**config.mk**
```make
export PLATFORM = asap7
export DESIGN_NAME = cla_adder_seq_flat
export DESIGN_NICKNAME = d
export VERILOG_FILES = /design/src/rtl/cla_pkg.sv /design/src/rtl/cla_adder_seq_if.sv /design/src/rtl/cla_slice4.sv /design/src/rtl/cla_adder_seq.sv /design/src/flat_wrapper.sv
export SDC_FILE = /design/constraint.sdc
export NUM_CORES = 1
export LEC_CHECK = 0
export ABC_AREA = 1
export BUFFER_PORTS_ARGS = -buffer_cell BUFx3_ASAP7_75t_R
export CAP_MARGIN = 20
export CORE_AREA = 2 2 14.1 14.3
export CORNER = WC
export DETAILED_ROUTE_END_ITERATION = 10
export DIE_AREA = 0 0 16.1 16.3
export SKIP_CTS_REPAIR_TIMING = 1
export SYNTH_ARGS = -nofsm -noshare
export SYNTH_HDL_FRONTEND = slang
export SYNTH_SLANG_ARGS = --single-unit
```
**constraint.sdc**
```tcl
# times in ps, capacitances in fF
create_clock -name clk -period 860 [get_ports clk]
set_input_delay 86 -clock clk [delete_from_list [all_inputs] [get_ports clk]]
set_output_delay 86 -clock clk [all_outputs]
set_load 2 [all_outputs]
```
**src/rtl/cla_pkg.sv**
```systemverilog
// Shared types and constants for the sequential carry-lookahead adder:
// controller states, the slice width and the packed result-flag bundle.
package cla_pkg;

    // Width of one lookahead slice; the adder walks the operands in steps of this.
    localparam int SLICE_W = 4;

    // Controller states: waiting for operands, walking slices, holding a result.
    typedef enum logic [1:0] {
        IDLE = 2'd0,
        BUSY = 2'd1,
        DONE = 2'd2
    } state_t;

    // Result flags, kept together so they are registered and held as one unit.
    typedef struct packed {
        logic sign;
        logic carry;
        logic parity;
        logic zero;
        logic overflow;
    } flags_t;

    // Flag value used at reset and before any result exists.
    localparam flags_t FLAGS_CLEAR = '{sign: 1'b0, carry: 1'b0, parity: 1'b0,
                                       zero: 1'b0, overflow: 1'b0};

endpackage : cla_pkg

```
**src/rtl/cla_adder_seq_if.sv**
```systemverilog
// Operand/result handshake bundle for cla_adder_seq. The master side supplies
// operands and accepts results; the slave side is the adder itself.
interface cla_adder_seq_if #(
    parameter int WIDTH = 16
);

    // Operand channel
    logic             in_valid;
    logic             in_ready;
    logic [WIDTH-1:0] x;
    logic [WIDTH-1:0] y;
    logic             cin;
    logic             sub;

    // Result channel
    logic             out_valid;
    logic             out_ready;
    logic [WIDTH-1:0] z;
    logic             sign;
    logic             carry;
    logic             parity;
    logic             zero;
    logic             overflow;

    modport master (
        output in_valid, x, y, cin, sub, out_ready,
        input  in_ready, out_valid, z, sign, carry, parity, zero, overflow
    );

    modport slave (
        input  in_valid, x, y, cin, sub, out_ready,
        output in_ready, out_valid, z, sign, carry, parity, zero, overflow
    );

endinterface : cla_adder_seq_if

```
**src/rtl/cla_slice4.sv**
```systemverilog
// Combinational 4-bit carry-lookahead slice. Every internal carry is a flat
// sum-of-products of generate/propagate terms and the slice carry-in, so no
// carry ripples through the slice. c3 (carry into bit 3) is exported so the
// caller can form two's-complement overflow on the most significant slice.
module cla_slice4
    import cla_pkg::*;
(
    input  logic [SLICE_W-1:0] a,
    input  logic [SLICE_W-1:0] b,
    input  logic               ci,
    output logic [SLICE_W-1:0] s,
    output logic               co,
    output logic               c3
);

    logic [SLICE_W-1:0] g;
    logic [SLICE_W-1:0] p;
    logic               c1;
    logic               c2;

    assign g = a & b;
    assign p = a ^ b;

    // Lookahead carries, all derived directly from ci.
    assign c1 = g[0] | (p[0] & ci);
    assign c2 = g[1] | (p[1] & g[0]) | (p[1] & p[0] & ci);
    assign c3 = g[2] | (p[2] & g[1]) | (p[2] & p[1] & g[0])
              | (p[2] & p[1] & p[0] & ci);
    assign co = g[3] | (p[3] & g[2]) | (p[3] & p[2] & g[1])
              | (p[3] & p[2] & p[1] & g[0])
              | (p[3] & p[2] & p[1] & p[0] & ci);

    assign s = p ^ {c3, c2, c1, ci};

endmodule : cla_slice4

```
**src/rtl/cla_adder_seq.sv**
```systemverilog
// Sequential add/subtract unit. One cla_slice4 is time-multiplexed across the
// operands, one 4-bit slice per cycle, LSB first; the slice carry-out is held
// in a running-carry register between cycles. A result and its flags are held
// until the consumer takes them.
module cla_adder_seq
    import cla_pkg::*;
#(
    parameter int WIDTH = 16   // multiple of 4, at least 8
) (
    input  logic              clk,
    input  logic              rst_n,
    cla_adder_seq_if.slave    bus
);

    localparam int NSLICE = WIDTH / SLICE_W;
    localparam int CNT_W  = $clog2(NSLICE);
    localparam logic [CNT_W-1:0] LAST_SLICE = CNT_W'(NSLICE - 1);

    // Controller
    state_t             state_q;
    state_t             state_d;
    logic               accept;
    logic               last_slice;

    // Datapath state
    logic [WIDTH-1:0]   a_q;        // captured X
    logic [WIDTH-1:0]   b_q;        // effective B: Y for add, ~Y for subtract
    logic               carry_q;    // running carry into the current slice
    logic [CNT_W-1:0]   cnt_q;      // index of the slice being processed
    logic [WIDTH-1:0]   z_q;
    flags_t             flags_q;

    // Slice datapath
    logic [SLICE_W-1:0] a_slice;
    logic [SLICE_W-1:0] b_slice;
    logic [SLICE_W-1:0] s_slice;
    logic               co_slice;
    logic               c3_slice;
    logic [WIDTH-1:0]   z_next;
    flags_t             flags_next;

    // in_ready is gated by rst_n so it reads 0 for the whole reset window,
    // even though the state register already sits in IDLE.
    assign bus.in_ready  = (state_q == IDLE) && rst_n;
    assign bus.out_valid = (state_q == DONE);

    assign accept     = bus.in_valid && bus.in_ready;
    assign last_slice = (cnt_q == LAST_SLICE);

    // Select the operand nibbles for the slice currently being processed.
    assign a_slice = a_q[cnt_q * SLICE_W +: SLICE_W];
    assign b_slice = b_q[cnt_q * SLICE_W +: SLICE_W];

    cla_slice4 u_slice (
        .a  (a_slice),
        .b  (b_slice),
        .ci (carry_q),
        .s  (s_slice),
        .co (co_slice),
        .c3 (c3_slice)
    );

    // State register.
    // NOTE: sequential state uses non-blocking (<=) so every register samples
    // pre-edge values; blocking here would create order-dependent races.
    always_ff @(posedge clk or negedge rst_n) begin
        if (!rst_n) begin
            state_q <= IDLE;
        end else begin
            state_q <= state_d;
        end
    end

    // Next-state logic: accept in IDLE, walk slices in BUSY, hold in DONE.
    // NOTE: state_d gets a default before the case so no path leaves it
    // unassigned, which would otherwise infer a latch.
    always_comb begin
        state_d = state_q;
        unique case (state_q)
            IDLE:    if (accept)        state_d = BUSY;
            BUSY:    if (last_slice)    state_d = DONE;
            DONE:    if (bus.out_ready) state_d = IDLE;
            default:                    state_d = IDLE;
        endcase
    end

    // Result as it will look once the current slice is written, plus the
    // flags derived from it; only committed on the final slice.
    always_comb begin
        z_next = z_q;
        z_next[cnt_q * SLICE_W +: SLICE_W] = s_slice;

        flags_next          = FLAGS_CLEAR;
        flags_next.sign     = z_next[WIDTH-1];
        flags_next.carry    = co_slice;
        flags_next.parity   = ~(^z_next);
        flags_next.zero     = (z_next == '0);
        flags_next.overflow = c3_slice ^ co_slice;
    end

    // Operand capture on accept; slice-by-slice result build in BUSY.
    // Operands are only written in IDLE, so they are frozen for the whole
    // operation regardless of what the producer does.
    always_ff @(posedge clk or negedge rst_n) begin
        if (!rst_n) begin
            a_q     <= '0;
            b_q     <= '0;
            carry_q <= 1'b0;
            cnt_q   <= '0;
            z_q     <= '0;
            flags_q <= FLAGS_CLEAR;
        end else begin
            unique case (state_q)
                IDLE: begin
                    if (accept) begin
                        a_q     <= bus.x;
                        // Subtract is X + ~Y + 1; the caller's cin is ignored.
                        b_q     <= bus.sub ? ~bus.y : bus.y;
                        carry_q <= bus.sub ? 1'b1 : bus.cin;
                        cnt_q   <= '0;
                    end
                end
                BUSY: begin
                    z_q     <= z_next;
                    carry_q <= co_slice;
                    cnt_q   <= cnt_q + CNT_W'(1);
                    if (last_slice) begin
                        flags_q <= flags_next;
                    end
                end
                DONE: begin
                    // Result and flags held until the consumer accepts.
                end
                default: begin
                    cnt_q <= '0;
                end
            endcase
        end
    end

    assign bus.z        = z_q;
    assign bus.sign     = flags_q.sign;
    assign bus.carry    = flags_q.carry;
    assign bus.parity   = flags_q.parity;
    assign bus.zero     = flags_q.zero;
    assign bus.overflow = flags_q.overflow;

endmodule : cla_adder_seq

```
**src/flat_wrapper.sv**
```systemverilog
// flat-port wrapper written by rule: the top's interface ports become plain ports
module cla_adder_seq_flat import cla_pkg::*;
#(
    parameter int WIDTH = 16                               
)
  (clk, rst_n, bus_in_valid, bus_x, bus_y, bus_cin, bus_sub, bus_out_ready, bus_in_ready, bus_out_valid, bus_z, bus_sign, bus_carry, bus_parity, bus_zero, bus_overflow);
  cla_adder_seq_if #(.WIDTH(WIDTH)) bus_i ();
  input  logic clk;
  input  logic rst_n;
  input wire logic [$bits(bus_i.in_valid)-1:0] bus_in_valid;
  input wire logic [$bits(bus_i.x)-1:0] bus_x;
  input wire logic [$bits(bus_i.y)-1:0] bus_y;
  input wire logic [$bits(bus_i.cin)-1:0] bus_cin;
  input wire logic [$bits(bus_i.sub)-1:0] bus_sub;
  input wire logic [$bits(bus_i.out_ready)-1:0] bus_out_ready;
  output wire logic [$bits(bus_i.in_ready)-1:0] bus_in_ready;
  output wire logic [$bits(bus_i.out_valid)-1:0] bus_out_valid;
  output wire logic [$bits(bus_i.z)-1:0] bus_z;
  output wire logic [$bits(bus_i.sign)-1:0] bus_sign;
  output wire logic [$bits(bus_i.carry)-1:0] bus_carry;
  output wire logic [$bits(bus_i.parity)-1:0] bus_parity;
  output wire logic [$bits(bus_i.zero)-1:0] bus_zero;
  output wire logic [$bits(bus_i.overflow)-1:0] bus_overflow;
  assign bus_i.in_valid = bus_in_valid;
  assign bus_i.x = bus_x;
  assign bus_i.y = bus_y;
  assign bus_i.cin = bus_cin;
  assign bus_i.sub = bus_sub;
  assign bus_i.out_ready = bus_out_ready;
  assign bus_in_ready = bus_i.in_ready;
  assign bus_out_valid = bus_i.out_valid;
  assign bus_z = bus_i.z;
  assign bus_sign = bus_i.sign;
  assign bus_carry = bus_i.carry;
  assign bus_parity = bus_i.parity;
  assign bus_zero = bus_i.zero;
  assign bus_overflow = bus_i.overflow;
  cla_adder_seq #(.WIDTH(WIDTH)) u_core (.clk(clk), .rst_n(rst_n), .bus(bus_i));
endmodule
```
==> flow_summary.yaml <==
run_status:
  status: "completed"
logic_synthesis:
  syn_avg_cell_area_um2: 0.134
  synth_cells: 426
  synth.distinct_cells: 32
  synth_largest_area_cell: "DFFASRHQNx1"
  ys_seq_area_frac: 0.386
  synth-simple-area-share: 0.193
  yosysWarnings: 1
  yosysMostFrequentCell: "AO21x1"
  ys_ff_latch: 58
  synth-adder-area-share: 0.00717
  syn-cell-area_um2: 57.0
  synth_compound_area_frac: 0.254
  synth_comb_area_leader: "compound AO/OA/AOI/OAI gates"
  synth-main-ff-cell: "DFFASRHQNx1"
  synth_xor_area_frac: 0.0763
  synth_top_area_frac: 0.386
  synthArstFlopShare: 1.00
  netlist_top_cells_count: "AO21x1, NOR2x1, DFFASRHQNx1, INVx1, OAI21x1"
  synth.area.top_cells: "DFFASRHQNx1, AO21x1, NOR2x1"
timing:
  min_period_ps: 810
  tightestPinTransition_ps: 224
  timing.setup.tns_ps: 0
  fin_ws_ps: 50.4
  setup_viol_count_final: 0
  slew_headroom: 0.300
  min_period_over_period: 0.941
  skew_ps: 5.91
  grt_setup_unrepaired: "false"
  finalHoldViolations: 0
  fmax_ghz: 1.24
  slew_violations: 0
cells_and_area:
  fillers: 790
  fin_area_um2: 68.7
  layout-drive-gt1-share: 0.282
  diodes: 0
  seqCellArea_um2: 22.0
  synthToLayoutAreaGrowth_pct: 20.6
  finish.net_count: 592
  multi_input_area_um2: 30.3
  final_core_utilization: 0.480
detailed_routing:
  route.detailed.drc: 0
  vias: 3960
  wl_m3_um: 566
  wl_m4_um: 97
  antenna_left: 0
  drt_iter0_markers: 110
  viasPerCell: 6.14
  first_pass_iters: 2
  m2_length_um: 464
  totalWireLength_um: 1180
  wl_per_cell_um: 1.82
worst_setup_path:
  crit_chain: "BUFx3 > NAND2x2 > INVx3 > AO221x1 > FAx1 > INVx1 > FAx1 > BUFx3 > INVx1 > NOR2x1 > AO21x1 > XOR2x2 > INVx2 > OAI21x1 > NAND2x1 > XOR2x1 > AND2x2 > OAI21x1"
  rr_worst_depth: 18
  critPathCaptureType: "flop"
  start_kind: "flop"
  critPathMaxStageDelay_ps: 96
  worstSetupPathType: "flop to flop"
  slowest_stage: "DFFASRHQNx1"
  cp_data_required_time_ps: 919
  critPathMaxFanout: 7
  r2r_end: "u_core.bus.parity$_DFFE_PN0P_"
  ff2ff_setup_slack_ps: 50
  cp_data_arrival_time_ps: 869
  r2r-start: "u_core.cnt_q[1]$_DFFE_PN0P_"
die:
  fp.dieH_um: 16.3
  io_pins: 61
  rows: 44
  core-area_um2: 143
  die_area_um2: 262
  dieWidth_um: 16.1
  initial_utilization: 0.398
cts:
  cts_buffers: 9
  clock_latency_ps: 90
  cts_tree: "built"
  clk_pin_slew_ps: 32
  cts-root-buf: "BUFx4"
  max-clock-path-buffers: 2
  clock_sinks: 58
  htreeDepth: 3
job:
  cap_violations: 0
global_route:
  grt_pass1_vias: 3774
  overflow: 0
  grt_max_degree: 35
  track_usage: 0.0569
  grt_pass1_wl_um: 1930
place:
  place_area_um2: 66.6
  preCtsSetupSlack_ps: -3.83
  gp_congestion: 0.552
  port-buffer-count: 60
  hpwl_um: 950
hold_path:
  hold_class: "input port to async pin"
[per-stage QoR]
stage,hold slack [ps],std cells
floorplan,57.8,483
global placement,95.7,625
detailed placement,97.5,625
CTS,4.93,641
global route,3.02,645
finish,4.63,645
[worst max-delay path, delay by kind of cell (launching register included)]
kind | cells | cell delay, ps
compound gates | 4 | 133
flops | 1 | 96
buf+inv | 6 | 203
xor+xnor | 2 | 104
fa+ha+maj | 2 | 132
simple gates | 4 | 107
[cells in the final DEF (no fill, tap or decap), types with 11 or more instances in the layout]
| cell type | n |
|---|---|
| NOR2x1 | 61 |
| AND3x1 | 21 |
| AOI21x1 | 24 |
| TIEHIx1 | 58 |
| INVx1 | 53 |
| BUFx3 | 63 |
| OAI21x1 | 30 |
| BUFx2 | 14 |
| AO21x1 | 65 |
| DFFASRHQNx1 | 58 |
| NAND2x1 | 11 |
| XOR2x2 | 24 |
[how the worst max path moves through the flow]
stage	start	endpoint
after floorplan	u_core.cnt_q[0]$_DFFE_PN0P_	u_core.bus.parity$_DFFE_PN0P_
after global placement	u_core.cnt_q[1]$_DFFE_PN0P_	u_core.bus.parity$_DFFE_PN0P_
after detailed placement	u_core.cnt_q[1]$_DFFE_PN0P_	u_core.bus.parity$_DFFE_PN0P_
after CTS	u_core.cnt_q[1]$_DFFE_PN0P_	u_core.bus.parity$_DFFE_PN0P_
after global routing	u_core.cnt_q[1]$_DFFE_PN0P_	u_core.bus.parity$_DFFE_PN0P_
final	u_core.cnt_q[1]$_DFFE_PN0P_	u_core.bus.parity$_DFFE_PN0P_
[sequential cells by signal (all words and copies together), names as in the netlist]
signal / cells
u_core.b_q: 16
u_core.bus.z: 16
u_core.bus.sign: 1
u_core.bus.overflow: 1
u_core.carry_q: 1
u_core.bus.zero: 1
u_core.state_q: 2
u_core.a_q: 16
u_core.cnt_q: 2
u_core.bus.parity: 1
u_core.bus.carry: 1
[logic make-up (layout without fill, tap and decap cells)]
logic type	after synthesis	after routing
buf+inv	82	156
simple gates	117	117
compound gates	139	139
other cells	1	58
flops	58	58
xor+xnor	27	27
fa+ha+maj	2	2
[area by class of cell]
type                    count  area share
multi-input cells         285       0.441
clock inverters             4     0.00446
flip-flops and latches     58       0.320
repair buffers             77      0.0962
inverters                  63      0.0442
well taps                  88      0.0374
tie cells                  58      0.0369
clock buffers              12      0.0195
[layer usage]
layer	up-vias	global-route usage	part of all wire
M3	182	0.109	0.48
M1	1569	-	-
M2	2170	0.125	0.39
M6	0	0	0
M7	-	0	0
M4	39	0.0201	0.082
M5	0	0.0236	0.042
Power is not shown: default switching activity piles up to over one toggle a cycle in this logic, so the estimate is an artifact.
